## config.mk

```make
export PLATFORM = asap7
export DESIGN_NAME = toggle_window_monitor
export DESIGN_NICKNAME = d
export VERILOG_FILES = /design/src/rtl/toggle_window_monitor.sv
export SDC_FILE = /design/constraint.sdc
export NUM_CORES = 1
export LEC_CHECK = 0
export BUFFER_PORTS_ARGS = -buffer_cell BUFx2_ASAP7_75t_R
export CORE_MARGIN = 1
export CORE_UTILIZATION = 62
export CORNER = TC
export CTS_CLUSTER_DIAMETER = 15
export CTS_CLUSTER_SIZE = 25
export DETAILED_ROUTE_END_ITERATION = 6
export HOLD_SLACK_MARGIN = 15.0
export PLACE_DENSITY_LB_ADDON = 0.08
export SLEW_MARGIN = 5
export SYNTH_ARGS = -nofsm -noshare
export SYNTH_HDL_FRONTEND = slang
export SYNTH_SLANG_ARGS = --single-unit
```

## constraint.sdc

```tcl
# times in ps, capacitances in fF
create_clock -name clk -period 790 [get_ports clk]
set_clock_uncertainty 20 [all_clocks]
set_input_delay 158 -clock clk [delete_from_list [all_inputs] [get_ports clk]]
set_output_delay 158 -clock clk [all_outputs]
set_load 0.5 [all_outputs]
```

## src/rtl/toggle_window_monitor.sv

```systemverilog
// toggle_window_monitor
// Counts rising edges of sig_in over a fixed window of WINDOW clock cycles
// after a start pulse. It then reports whether the count fell inside
// [MIN_EDGES, MAX_EDGES]. The result stays visible until the next start or
// an abort. All outputs come straight from registers.
module toggle_window_monitor #(
  parameter int WINDOW    = 16,
  parameter int MIN_EDGES = 4,
  parameter int MAX_EDGES = 12,
  parameter int CNT_W     = 8
) (
  input  logic             clk,
  input  logic             rst_n,
  input  logic             sig_in,
  input  logic             start,
  input  logic             abort,
  output logic             busy,
  output logic             done,
  output logic             pass,
  output logic [CNT_W-1:0] edge_count
);

  typedef enum logic [1:0] {
    S_IDLE,
    S_RUN,
    S_DONE
  } state_t;

  localparam logic [CNT_W-1:0] CntMax    = '1;
  localparam logic [CNT_W-1:0] LastCycle = CNT_W'(WINDOW - 1);
  localparam logic [CNT_W-1:0] MinEdges  = CNT_W'(MIN_EDGES);
  localparam logic [CNT_W-1:0] MaxEdges  = CNT_W'(MAX_EDGES);

  state_t           r_state;
  logic             r_sigQ;
  logic [CNT_W-1:0] r_cycleCnt;
  logic [CNT_W-1:0] r_edgeCount;
  logic             r_busy;
  logic             r_done;
  logic             r_pass;

  state_t           w_stateNext;
  logic [CNT_W-1:0] w_cycleCntNext;
  logic [CNT_W-1:0] w_edgeCountNext;
  logic             w_busyNext;
  logic             w_doneNext;
  logic             w_passNext;
  logic             w_edge;
  logic [CNT_W-1:0] w_edgeSum;
  logic             w_inRange;

  // A rising edge is the current sample high while the previous one was low.
  // The count saturates at all-ones so that it never wraps back into the
  // passing range.
  assign w_edge    = sig_in & ~r_sigQ;
  assign w_edgeSum = (w_edge && (r_edgeCount != CntMax)) ?
                     (r_edgeCount + CNT_W'(1)) : r_edgeCount;
  assign w_inRange = (w_edgeSum >= MinEdges) && (w_edgeSum <= MaxEdges);

  // Next-state and next-output logic. Abort always beats start, and a start
  // arriving while a run is in progress is ignored.
  always_comb begin
    w_stateNext     = r_state;
    w_cycleCntNext  = r_cycleCnt;
    w_edgeCountNext = r_edgeCount;
    w_doneNext      = r_done;
    w_passNext      = r_pass;
    unique case (r_state)
      S_IDLE: begin
        if (start && !abort) begin
          w_stateNext     = S_RUN;
          w_cycleCntNext  = '0;
          w_edgeCountNext = '0;
          w_doneNext      = 1'b0;
          w_passNext      = 1'b0;
        end
      end
      S_RUN: begin
        if (abort) begin
          w_stateNext = S_IDLE;
          w_doneNext  = 1'b0;
          w_passNext  = 1'b0;
        end else begin
          w_cycleCntNext  = r_cycleCnt + CNT_W'(1);
          w_edgeCountNext = w_edgeSum;
          if (r_cycleCnt == LastCycle) begin
            w_stateNext = S_DONE;
            w_doneNext  = 1'b1;
            w_passNext  = w_inRange;
          end
        end
      end
      S_DONE: begin
        if (abort) begin
          w_stateNext = S_IDLE;
          w_doneNext  = 1'b0;
          w_passNext  = 1'b0;
        end else if (start) begin
          w_stateNext     = S_RUN;
          w_cycleCntNext  = '0;
          w_edgeCountNext = '0;
          w_doneNext      = 1'b0;
          w_passNext      = 1'b0;
        end
      end
      default: begin
        w_stateNext = S_IDLE;
        w_doneNext  = 1'b0;
        w_passNext  = 1'b0;
      end
    endcase
    w_busyNext = (w_stateNext == S_RUN);
  end

  // State and output registers. Reset clears everything, including a run in
  // flight, and no completion is reported for that run.
  always_ff @(posedge clk) begin
    if (!rst_n) begin
      r_state     <= S_IDLE;
      r_sigQ      <= 1'b0;
      r_cycleCnt  <= '0;
      r_edgeCount <= '0;
      r_busy      <= 1'b0;
      r_done      <= 1'b0;
      r_pass      <= 1'b0;
    end else begin
      r_state     <= w_stateNext;
      r_sigQ      <= sig_in;
      r_cycleCnt  <= w_cycleCntNext;
      r_edgeCount <= w_edgeCountNext;
      r_busy      <= w_busyNext;
      r_done      <= w_doneNext;
      r_pass      <= w_passNext;
    end
  end

  assign busy       = r_busy;
  assign done       = r_done;
  assign pass       = r_pass;
  assign edge_count = r_edgeCount;

endmodule

```

==> summary.md, run 1 <==
| Metric | Value |
|---|---|
| CP required | slightly above 600 ps |
| # hold bufs at CTS | 0 |
| Total Die Area | 54.85 um2 |
| M4 GRT Util | roughly 2.8% |
| Sequential-to-total area share from yosys stat | between 30% and 40% |
| Die Ht | approximately 7.4 um |
| Setup TNS | 0 ps |
| Vias | around 1,400 |
| Post-CTS sizing | 0 |
| Slowest cell on the critical path | DFFHQNx1 |
| Status | completed |
| Final Max Tran Viols | 0 |
| Seq cells post-synth | 21 |
| Crit path DAT | ~190 ps |
| Post-DR vias/cell | 6.886 |
| Period minus WS final | around 370 ps |
| Adder-cell area share of the yosys netlist | 0% |
| Largest family of logic cells by synthesized area | simple AND/OR/NAND/NOR gates |
| Drt first pass iters | 2 |
| Syn Area/Cell | 0.1200 um2 |
| # setup viols final | 0 |
| Critical path's largest stage delay | a little under 90 ps |
| Worst Setup End Kind | primary output |
| DR iter-0 viols | 72 |
| Worst-Margin Slew | around 100 ps |
| Async SR Flop Fraction | 0% |
| Relative max-transition margin | about two thirds |
| Crit Path Max Fanout | 9 |
| Commonest non-fill, non-tap cells in the layout | DFFHQNx1 (21), BUFx2 (18), INVx1 (17), OR3x1 (12), NAND2x1 (10) |
| CP Cell Sequence | INVx1 -> BUFx2 |
| GRT overflow | 0 |
| Crit share post-route | approximately 47% |
| Post-synthesis compound-gate area fraction | between 20% and 30% |
| Number of global-route vias before repair | ~1,300 |
| Unique masters post-synth | 30 |
| Post-Syn Instances | between 150 and 200 |
| P&R area growth vs syn | 11.02% |
| DRC Markers | 0 |
| Simple-gate share of the synthesized area | between 30% and 40% |
| CTS tree | built |
| Fin util | around three quarters |
| Mapped cell area | approximately 18 um2 |
| Detailed placement HPWL | between 200 and 250 um |
| Chip Width | approximately 7.4 um |
| Post CTS Setup Buffer Count | 0 |
| Largest net degree at the start of global routing | 14 |
| M2 Track Usage GR | a little under a fifth |
| FMAX | about 2.7 GHz |
| Final GP Congestion | approximately 0.49 |
| Buffers and inverters on the worst path | 2 |
| WS Path Type | flip-flop to primary output |
| Insertion delay to the later sink of the worst-skew pair | 49 ps |
| IO Port Bufs | 15 |
| Clock Path Buffers | 2 |
| FP Rows | 19 |
| Num CTS Buffers | 3 |
| Worst hold margin | between 40 and 50 ps |
| Global-route wire length before repair | around 540 um |
| Routed WL per cell | 1.622 um |
| Clock-pin slew on the worst setup and hold paths | approximately 39 ps |
| CP top delay family | flip-flops |
| Layout cell share with drive strength beyond 1 | slightly below 30% |
| M3 Use GR | between 15 and 20% |
| Worst Hold Class | flip-flop to flip-flop |
| Total GRT Usage | under 10% |
| Worst ir drop on vdd | between 0.0015 and 0.002 V |
| Placed Area | ~20 um2 |
| Root Driver | BUFx2 |
| Final hold vios | 0 |
| Initial Util | 66.08% |
| Final instance area | around 20 um2 |
| Xor and xnor fraction of the mapped netlist area | approximately 3.5% |
| Reg-to-reg slack, setup | approximately 500 ps |
| Antenna Cells | 0 |
| Syn_nets | 156 |
| CTS H-tree depth | 1 |
| # IOs | 16 |
| ANT nets after route | 0 |
| Core area | approximately 27 um2 |
| Final wirelength | approximately 330 um |
| Nets | around 170 |
| MaxCap Viol Count | 0 |
| Most common cell after layout, fill and taps aside | DFFHQNx1 |
| RSZ-0062 raised after global routing | false |
| Top FF cell, synth | DFFHQNx1 |
| TritonCTS Sinks | 21 |
| Ys Warns | 1 |
| Leak | between 15 and 20 nW |
| Power per cell area | about 2800 mW/mm2 |
| Fin cells | approximately 200 |
| Gr busiest metal | M2 |
| Placed insts | between 150 and 200 |
| Startpoint Class | flip-flop |
-- final cells by class --
cell class | count | area (um2)
Clock buffer | 4 | 0.4228
Multi-Input combinational cell | 104 | 10.51
Timing Repair Buffer | 15 | 1.094
Tap cell | 38 | 1.108
Fill cell | 142 | 7.305
Inverter | 19 | 0.8602
Sequential cell | 21 | 6.124
-- final timing paths --
check,start,cells past startpoint,end
worst max-delay path,edge_count[3]$_SDFFE_PN0P_,2,edge_count[3]
worst min-delay path,edge_count[7]$_SDFFE_PN0P_,1,edge_count[7]$_SDFFE_PN0P_
worst max register to register,r_cycleCnt[2]$_SDFFE_PN0P_,5,r_cycleCnt[7]$_SDFFE_PN0P_
worst min register to register,edge_count[7]$_SDFFE_PN0P_,1,edge_count[7]$_SDFFE_PN0P_
-- per-stage QoR --
step / total power, mW / setup slack, ps
floorplan: 0.03749 / 421.5
global placement: 0.03833 / 396.4
detailed placement: 0.03840 / 391.0
CTS: 0.05647 / 423.3
global route: 0.05768 / 417.4
finish: 0.05651 / 422.2
-- per-layer routing --
metal / up-vias / share of wire [%] / routed length, um
M7: - / 0 / 0
M6: 0 / 0 / 0
M5: 0 / 2.5 / 8
M4: 14 / 10 / 34
M3: 87 / 46 / 149
M2: 733 / 41 / 133
M1: 550 / - / -
-- sequential cells by signal, summed over array words and instances (netlist names) --
signal      flops
edge_count      8
r_cycleCnt      8
r_state         2
done            1
pass            1
r_sigQ          1
-- logic make-up (layout without fill, tap and decap cells) --
kind of cell,count (synthesis),count (layout)
compound gates,36,36
xor+xnor,4,4
simple gates,64,64
flops,21,21
buf+inv,26,38
-- synthesized netlist by cell type, types with 3 or more instances --
master	n	area, um2
NAND2x1	10	0.8748
DFFHQNx1	21	6.124
BUFx2	3	0.2187
INVx1	17	0.7436
XOR2x2	3	0.4811
AOI21x1	5	0.5832
AND3x1	9	0.7873
OAI21x1	4	0.4666
AND4x1	4	0.4082
BUFx3	3	0.2624
AND2x2	9	0.7873
OA211x2	3	0.3499
OR3x1	12	1.050
OA21x2	7	0.7144
NOR2x1	9	0.7873
AO21x1	9	0.7873
OR4x1	6	0.6124
-- report_power, final --
group | switching, mW | internal [mW] | total (mW)
clock network | 0.0103 | 0.00923 | 0.0195
logic | 0.00332 | 0.00179 | 0.00512
registers | 0.000401 | 0.0315 | 0.0319
(Power assumes the default switching activity.)
==> run 2, diff against run 1 <==
--- a/config.mk
+++ b/config.mk
@@ -5,9 +5,10 @@
 export SDC_FILE = /design/constraint.sdc
 export NUM_CORES = 1
 export LEC_CHECK = 0
+export ABC_AREA = 1
 export BUFFER_PORTS_ARGS = -buffer_cell BUFx2_ASAP7_75t_R
 export CORE_MARGIN = 1
-export CORE_UTILIZATION = 62
+export CORE_UTILIZATION = 58
 export CORNER = TC
 export CTS_CLUSTER_DIAMETER = 15
 export CTS_CLUSTER_SIZE = 25
==> constraint.sdc (replaced) <==
# times in ps, capacitances in fF
create_clock -name clk -period 360 [get_ports clk]
set_clock_uncertainty 20 [all_clocks]
set_input_delay 72 -clock clk [delete_from_list [all_inputs] [get_ports clk]]
set_output_delay 72 -clock clk [all_outputs]
set_load 0.5 [all_outputs]
==> run 2 against run 1 <==
Cell area is 9.4% higher. Sequential cell count unchanged. Clock power increased by 64%. Combinational power up 110%. Non-clock buffer count is the same. Area after synthesis rose by 7.9%. Die area increased by 11%. Total power rose by 99%. Register-to-register slack got worse by 430 ps. Final cell count increased by 9.0%. Via count fell by 5.5%. Critical path type is now flip-flop to flip-flop. Largest cell class unchanged.
==> summary.md, run 2 <==
| Metric | Value |
|---|---|
| Drt first pass iters | 2 |
| Chip Width | about 8 um |
| Most frequent cells after synthesis | INVx1 (22), DFFHQNx1 (21), NOR2x1 (21) |
| Post-DR vias/cell | ~6.0 |
| Power per cell area | around 5100 mW/mm2 |
| Ys Warns | 1 |
| Clock Path Buffers | 2 |
| Root Driver | BUFx2 |
| # IOs | 16 |
| Post-synthesis compound-gate area fraction | around a fifth |
| # hold bufs at CTS | 0 |
| Final hold vios | 0 |
| Final GP Congestion | 0.4655 |
| IO Port Bufs | 15 |
| Fin util | approximately two thirds |
| Worst hold margin | roughly 21 ps |
| Mapped cell area | between 15 and 20 um2 |
| ANT nets after route | 0 |
| WS Path Type | flip-flop to flip-flop |
| RSZ-0062 raised after global routing | false |
| Reg2reg start | edge_count[1]$_SDFFE_PN0P_ |
| CTS tree | built |
| Sequential-to-total area share from yosys stat | between 30% and 40% |
| Initial Util | 59.68% |
| Final Max Tran Viols | 0 |
| Post-CTS sizing | 0 |
| Total Die Area | 60.93 um2 |
| Crit Path Max Fanout | 4 |
| MaxCap Viol Count | 0 |
| GRT overflow | 0 |
| Adder-cell area share of the yosys netlist | 0% |
| Synth area leader | DFFHQNx1 |
| DRC Markers | 0 |
| Area of the multi-input gates | between 10 and 15 um2 |
| Global-route wire length before repair | 526 um |
| Top cell type's share of synthesized area | 31.32% |
| Nets | around 180 |
| Layout cell share with drive strength beyond 1 | roughly 36% |
| Commonest non-fill, non-tap cells in the layout | INVx1 (22), NOR2x1 (21), DFFHQNx1 (21), BUFx2 (19), AND2x2 (14) |
| CP required | 374 ps |
| Die Ht | 7.806 um |
| Leak | ~19 nW |
| Reg area | about 6.1 um2 |
| Post CTS Setup Buffer Count | 0 |
| Syn Area/Cell | between 0.1 and 0.15 um2 |
| Worst Hold Depth | 2 |
| Worst Hold Class | input pin to flip-flop |
| DR iter-0 viols | 7 |
| Crit share post-route | 81.70% |
| Largest family of logic cells by synthesized area | simple AND/OR/NAND/NOR gates |
| Placed Area | around 22 um2 |
| Core area | approximately 33 um2 |
| CTS H-tree depth | 1 |
| # setup viols final | 0 |
| Top post-synthesis cells by area | DFFHQNx1 (31%), NOR2x1 (9.4%), AND2x2 (6.3%) |
| Internal Power | about 84 uW |
| Async SR Flop Fraction | 0% |
| Antenna Cells | 0 |
| Most instantiated library cell after synthesis | INVx1 |
| Final wirelength | ~310 um |
| FP Rows | 21 |
| Number of global-route vias before repair | about 1,300 |
| Switching Share | 24.93% |
| Sw power | about 28 uW |
| Detailed placement HPWL | between 200 and 300 um |
| Worst ir drop on vdd | 0.002416 V |
| Insertion delay to the later sink of the worst-skew pair | ~47 ps |
| Seq cells post-synth | 21 |
| Worst Setup End Kind | flip-flop |
| P&R area growth vs syn | 12.60% |
| Top FF cell, synth | DFFHQNx1 |
| Simple-gate share of the synthesized area | between 30 and 40% |
| Largest net degree at the start of global routing | 16 |
| Total GRT Usage | under 10% |
| Status | completed |
| Syn_nets | 165 |
| Xor and xnor fraction of the mapped netlist area | ~2.5% |
| Startpoint Class | flip-flop |
| Filler cell count | approximately 180 |
| Period minus WS final | slightly below 300 ps |
| Crit path DAT | 308 ps |
| Hold Crit Start | sig_in |
| Sequential share of power | slightly above 60% |
| Post-Syn Instances | 160 |
| Unique masters post-synth | 29 |
| Relative max-transition margin | about three quarters |
| Logic pwr share | 9.5% |
| Worst setup startpoint | edge_count[1]$_SDFFE_PN0P_ |
| Num CTS Buffers | 3 |
| Routed WL per cell | 1.416 um |
| Vias | between 1,000 and 1,500 |
| Final instance area | around 22 um2 |
| Clock-pin slew on the worst setup and hold paths | approximately 35 ps |
| Clock share of power | 28.4% |
| TritonCTS Sinks | 21 |
| Worst-Margin Slew | about 86 ps |
| Setup TNS | 0 ps |
| Most common cell after layout, fill and taps aside | INVx1 |
| Worst reg2reg path depth | 10 |
| FMAX | roughly 3.4 GHz |
run 2: changes by cell type after synthesis, moves of 5 or more:
cell / change
INVx1: +5
NOR2x1: +12
NOR2x2: +6
OR4x1: -5
OR3x1: -10
AND3x1: -5
AND2x2: +5
NAND2x2: +5
run 2: power groups by stage:
| stage | Clock [mW] | Combinational (mW) | Sequential, mW |
|---|---|---|---|
| CTS | 0.0325 | 0.0108 | 0.0698 |
| global route | 0.0342 | 0.0113 | 0.0698 |
| global placement | 0 | 0.0105 | 0.0729 |
| detailed placement | 0 | 0.0107 | 0.0729 |
| floorplan | 0 | 0.00860 | 0.0729 |
| finish | 0.0320 | 0.0107 | 0.0698 |
run 2: critical path: stages (launching register included):
cell and delay [ps]:
DFFHQNx1 85, NOR2x2 31, NAND2x2 19, NOR2x2 13, NAND2x2 19, NAND2x1 16
NOR2x1 14, NOR2x1 17, NOR3x1 19, NAND3x1 13, AOI21x1 13
run 2: final cells by class:
cell class,instances,area share [%]
inverter,28,6.159
multi-input combinational,109,54.17
tap,42,5.563
sequential,21,27.81
clock buffer,4,1.325
timing repair buffer,15,4.967
run 2: final timing paths:
check,end,slack [ps]
setup / recovery,pass$_SDFFE_PN0P_,66
hold reg to reg,r_cycleCnt[3]$_SDFFE_PN0P_,41
setup reg to reg,pass$_SDFFE_PN0P_,66
hold / removal,r_sigQ$_SDFF_PN0_,21
run 2: metrics by stage:
| stage | power [mW] | setup slack [ps] | instances |
|---|---|---|---|
| 6_report | 0.1124 | 65.88 | 219 |
| 5_1_grt | 0.1153 | 52.66 | 219 |
| 4_1_cts | 0.1131 | 64.89 | 219 |
| 3_5_place_dp | 0.08363 | 67.47 | 215 |
| 3_3_place_gp | 0.08343 | 68.17 | 215 |
| 2_1_floorplan | 0.08145 | 83.83 | 160 |
run 2: kinds of logic (layout without fill, tap and decap cells):
group / count (synthesis) / count (layout)
compound gates: 35 / 35
xor+xnor: 3 / 3
buf+inv: 30 / 47
flops: 21 / 21
simple gates: 71 / 71
run 2: routing by layer:
| layer | routed length (um) | global-route usage, % | share of wire (%) | up-vias |
|---|---|---|---|---|
| M1 | - | - | - | 543 |
| M2 | 110 | 13.73 | 35 | 693 |
| M3 | 164 | 15.10 | 53 | 60 |
| M4 | 23 | 1.667 | 7.4 | 12 |
| M5 | 12 | 2.882 | 3.9 | 0 |
| M6 | 0 | 0 | 0 | 0 |
| M7 | 0 | 0 | 0 | - |
==> run 3, diff against run 2 <==
--- a/config.mk
+++ b/config.mk
@@ -5,10 +5,10 @@
 export SDC_FILE = /design/constraint.sdc
 export NUM_CORES = 1
 export LEC_CHECK = 0
-export ABC_AREA = 1
+export ABC_AREA = 0
 export BUFFER_PORTS_ARGS = -buffer_cell BUFx2_ASAP7_75t_R
 export CORE_MARGIN = 1
-export CORE_UTILIZATION = 58
+export CORE_UTILIZATION = 57
 export CORNER = TC
 export CTS_CLUSTER_DIAMETER = 15
 export CTS_CLUSTER_SIZE = 25
==> constraint.sdc (replaced) <==
# times in ps, capacitances in fF
create_clock -name clk -period 303 [get_ports clk]
set_clock_uncertainty 20 [all_clocks]
set_input_delay 60.6 -clock clk [delete_from_list [all_inputs] [get_ports clk]]
set_output_delay 60.6 -clock clk [all_outputs]
set_load 0.5 [all_outputs]
==> run 3 against run 2 <==
Sequential share of layout area rose by 0.97 points. Final cell count fell by 2.7%. Clock-buffer cell count did not move.
==> summary.md, run 3 (synthesis results as in run 1) <==
| Metric | Value |
|---|---|
| DRC Markers | 0 |
| # IOs | 16 |
| M4 WL post-DR | roughly 29 um |
| Worst Hold Class | input pin to flip-flop |
| Final wirelength | 349 um |
| CTS H-tree depth | 1 |
| ANT nets after route | 0 |
| Routed WL per cell | 1.638 um |
| Gr busiest metal | M3 |
| Root Driver | BUFx2 |
| Setup TNS | 0 ps |
| Slowest cell on the critical path | DFFHQNx1 |
| Period minus WS final | approximately 290 ps |
| Most used cell, CP | OR4x1 |
| Worst Setup End Kind | flip-flop |
| Area of the multi-input gates | approximately 11 um2 |
| Relative max-transition margin | about 71% |
| Post-CTS sizing | 0 |
| Insertion delay to the later sink of the worst-skew pair | 50 ps |
| M4 GRT Util | approximately 2.8% |
| # setup viols final | 0 |
| M3 Use GR | between 15 and 20% |
| WS Path Type | flip-flop to flip-flop |
| Placed Area | 20.54 um2 |
| CP required | between 300 and 400 ps |
| Nets | around 180 |
| Final hold vios | 0 |
| Global-route wire length before repair | a little under 600 um |
| Filler cell count | between 150 and 200 |
| Drt first pass iters | 2 |
| Status | completed |
| Worst-Margin Slew | ~94 ps |
| Crit share post-route | between 90% and 100% |
| # hold bufs at CTS | 1 |
| Vias | 1,372 |
| Pwr Total | 169.4 uW |
| Chip Width | roughly 7.6 um |
| Final Max Tran Viols | 0 |
| CP Cell Sequence | OR4x1 -> OR3x1 -> OR4x1 -> XOR2x2 -> AND2x2 |
| Critical path's largest stage delay | between 60 and 70 ps |
| Layout cell share with drive strength beyond 1 | between 30% and 40% |
| Reg area | around 6.1 um2 |
| P&R area growth vs syn | 17.38% |
| Crit Path Max Fanout | 4 |
| Worst ir drop on vdd | 0.007364 V |
| Number of global-route vias before repair | around 1,400 |
| MaxCap Viol Count | 0 |
| TritonCTS Sinks | 21 |
| Num CTS Buffers | 3 |
| Final instance area | ~21 um2 |
| Detailed placement HPWL | 265.2 um |
| M3 WL post-DR | approximately 190 um |
| Final GP Congestion | roughly 0.47 |
| FMAX | between 3 and 4 GHz |
| Initial Util | between 60% and 70% |
| M2 Track Usage GR | between 10 and 15% |
| CTS tree | built |
| M2 WL | around 120 um |
| Power per cell area | 7965 mW/mm2 |
| Leak | between 20 and 25 nW |
| FP Rows | 20 |
| GRT overflow | 0 |
| Most common cell after layout, fill and taps aside | DFFHQNx1 |
| Total GRT Usage | 7.788% |
| Clock Path Buffers | 2 |
| Core area | 30.03 um2 |
| Die Ht | 7.638 um |
| Antenna Cells | 0 |
| IO Port Bufs | 15 |
| Clock-pin slew on the worst setup and hold paths | between 40 and 50 ps |
| Largest net degree at the start of global routing | 14 |
| Post-DR vias/cell | 6.441 |
| Crit path DAT | between 300 and 400 ps |
| Commonest non-fill, non-tap cells in the layout | DFFHQNx1 (21), BUFx2 (19), INVx1 (17), OR3x1 (12), NAND2x1 (10) |
| Total Die Area | between 50 and 60 um2 |
| Post CTS Setup Buffer Count | 0 |
| DR iter-0 viols | 22 |
| RSZ-0062 raised after global routing | false |
| Startpoint Class | flip-flop |
[run 3: cell types whose count changed in the layout (fill, tap and decap cells not counted), moves of 6 or more]
cell    before  now
BUFx3        0    9
NOR2x2       6    0
NOR2x1      21    9
OR3x1        2   12
[run 3: worst max-delay path: cells and delay by family (launching register included)]
kind / cells / cell delay [ps]
DFF: 1 / 69
xor gates and xnor gates: 1 / 34
and+or+nand+nor: 4 / 151
[run 3: final timing paths]
check / depth (start not counted) / from / slack (ps) / end
max: 5 / r_cycleCnt[0]$_SDFFE_PN0P_ / 18 / r_cycleCnt[7]$_SDFFE_PN0P_
min: 2 / rst_n / 17 / edge_count[0]$_SDFFE_PN0P_
max reg2reg: 5 / r_cycleCnt[0]$_SDFFE_PN0P_ / 18 / r_cycleCnt[7]$_SDFFE_PN0P_
min reg2reg: 2 / edge_count[7]$_SDFFE_PN0P_ / 50 / edge_count[7]$_SDFFE_PN0P_
[run 3: report_power, final]
| part | switching [mW] | internal [mW] | total, mW |
|---|---|---|---|
| logic | 0.00887 | 0.00529 | 0.0142 |
| registers | 0.000995 | 0.0820 | 0.0830 |
| clock network | 0.0293 | 0.0429 | 0.0722 |
| total | 0.0392 | 0.130 | 0.169 |
[run 3: area by class of cell]
class	count	share of cell area (%)
Clock buffer	4	3.084
Sequential cell	21	28.79
Inverter	19	4.044
Multi-Input combinational cell	104	49.42
Tap cell	40	5.483
Timing Repair Buffer	25	9.184
[run 3: metal layers]
layer,up-vias,share of wire [%]
M1,570,-
M2,716,34
M3,72,54
M4,14,8.3
M5,0,2.6
M6,0,0
M7,-,0
[run 3: per-stage QoR]
stage,setup slack (ps),std cells,utilization [%],hold WS [ps]
after global routing,11.00,213,70.83,15.17
final,17.80,213,70.83,17.14
after detailed placement,21.52,208,68.40,51.31
after floorplan,20.37,151,-,41.39
after CTS,16.84,213,70.83,16.47
after global placement,25.88,208,68.40,51.05
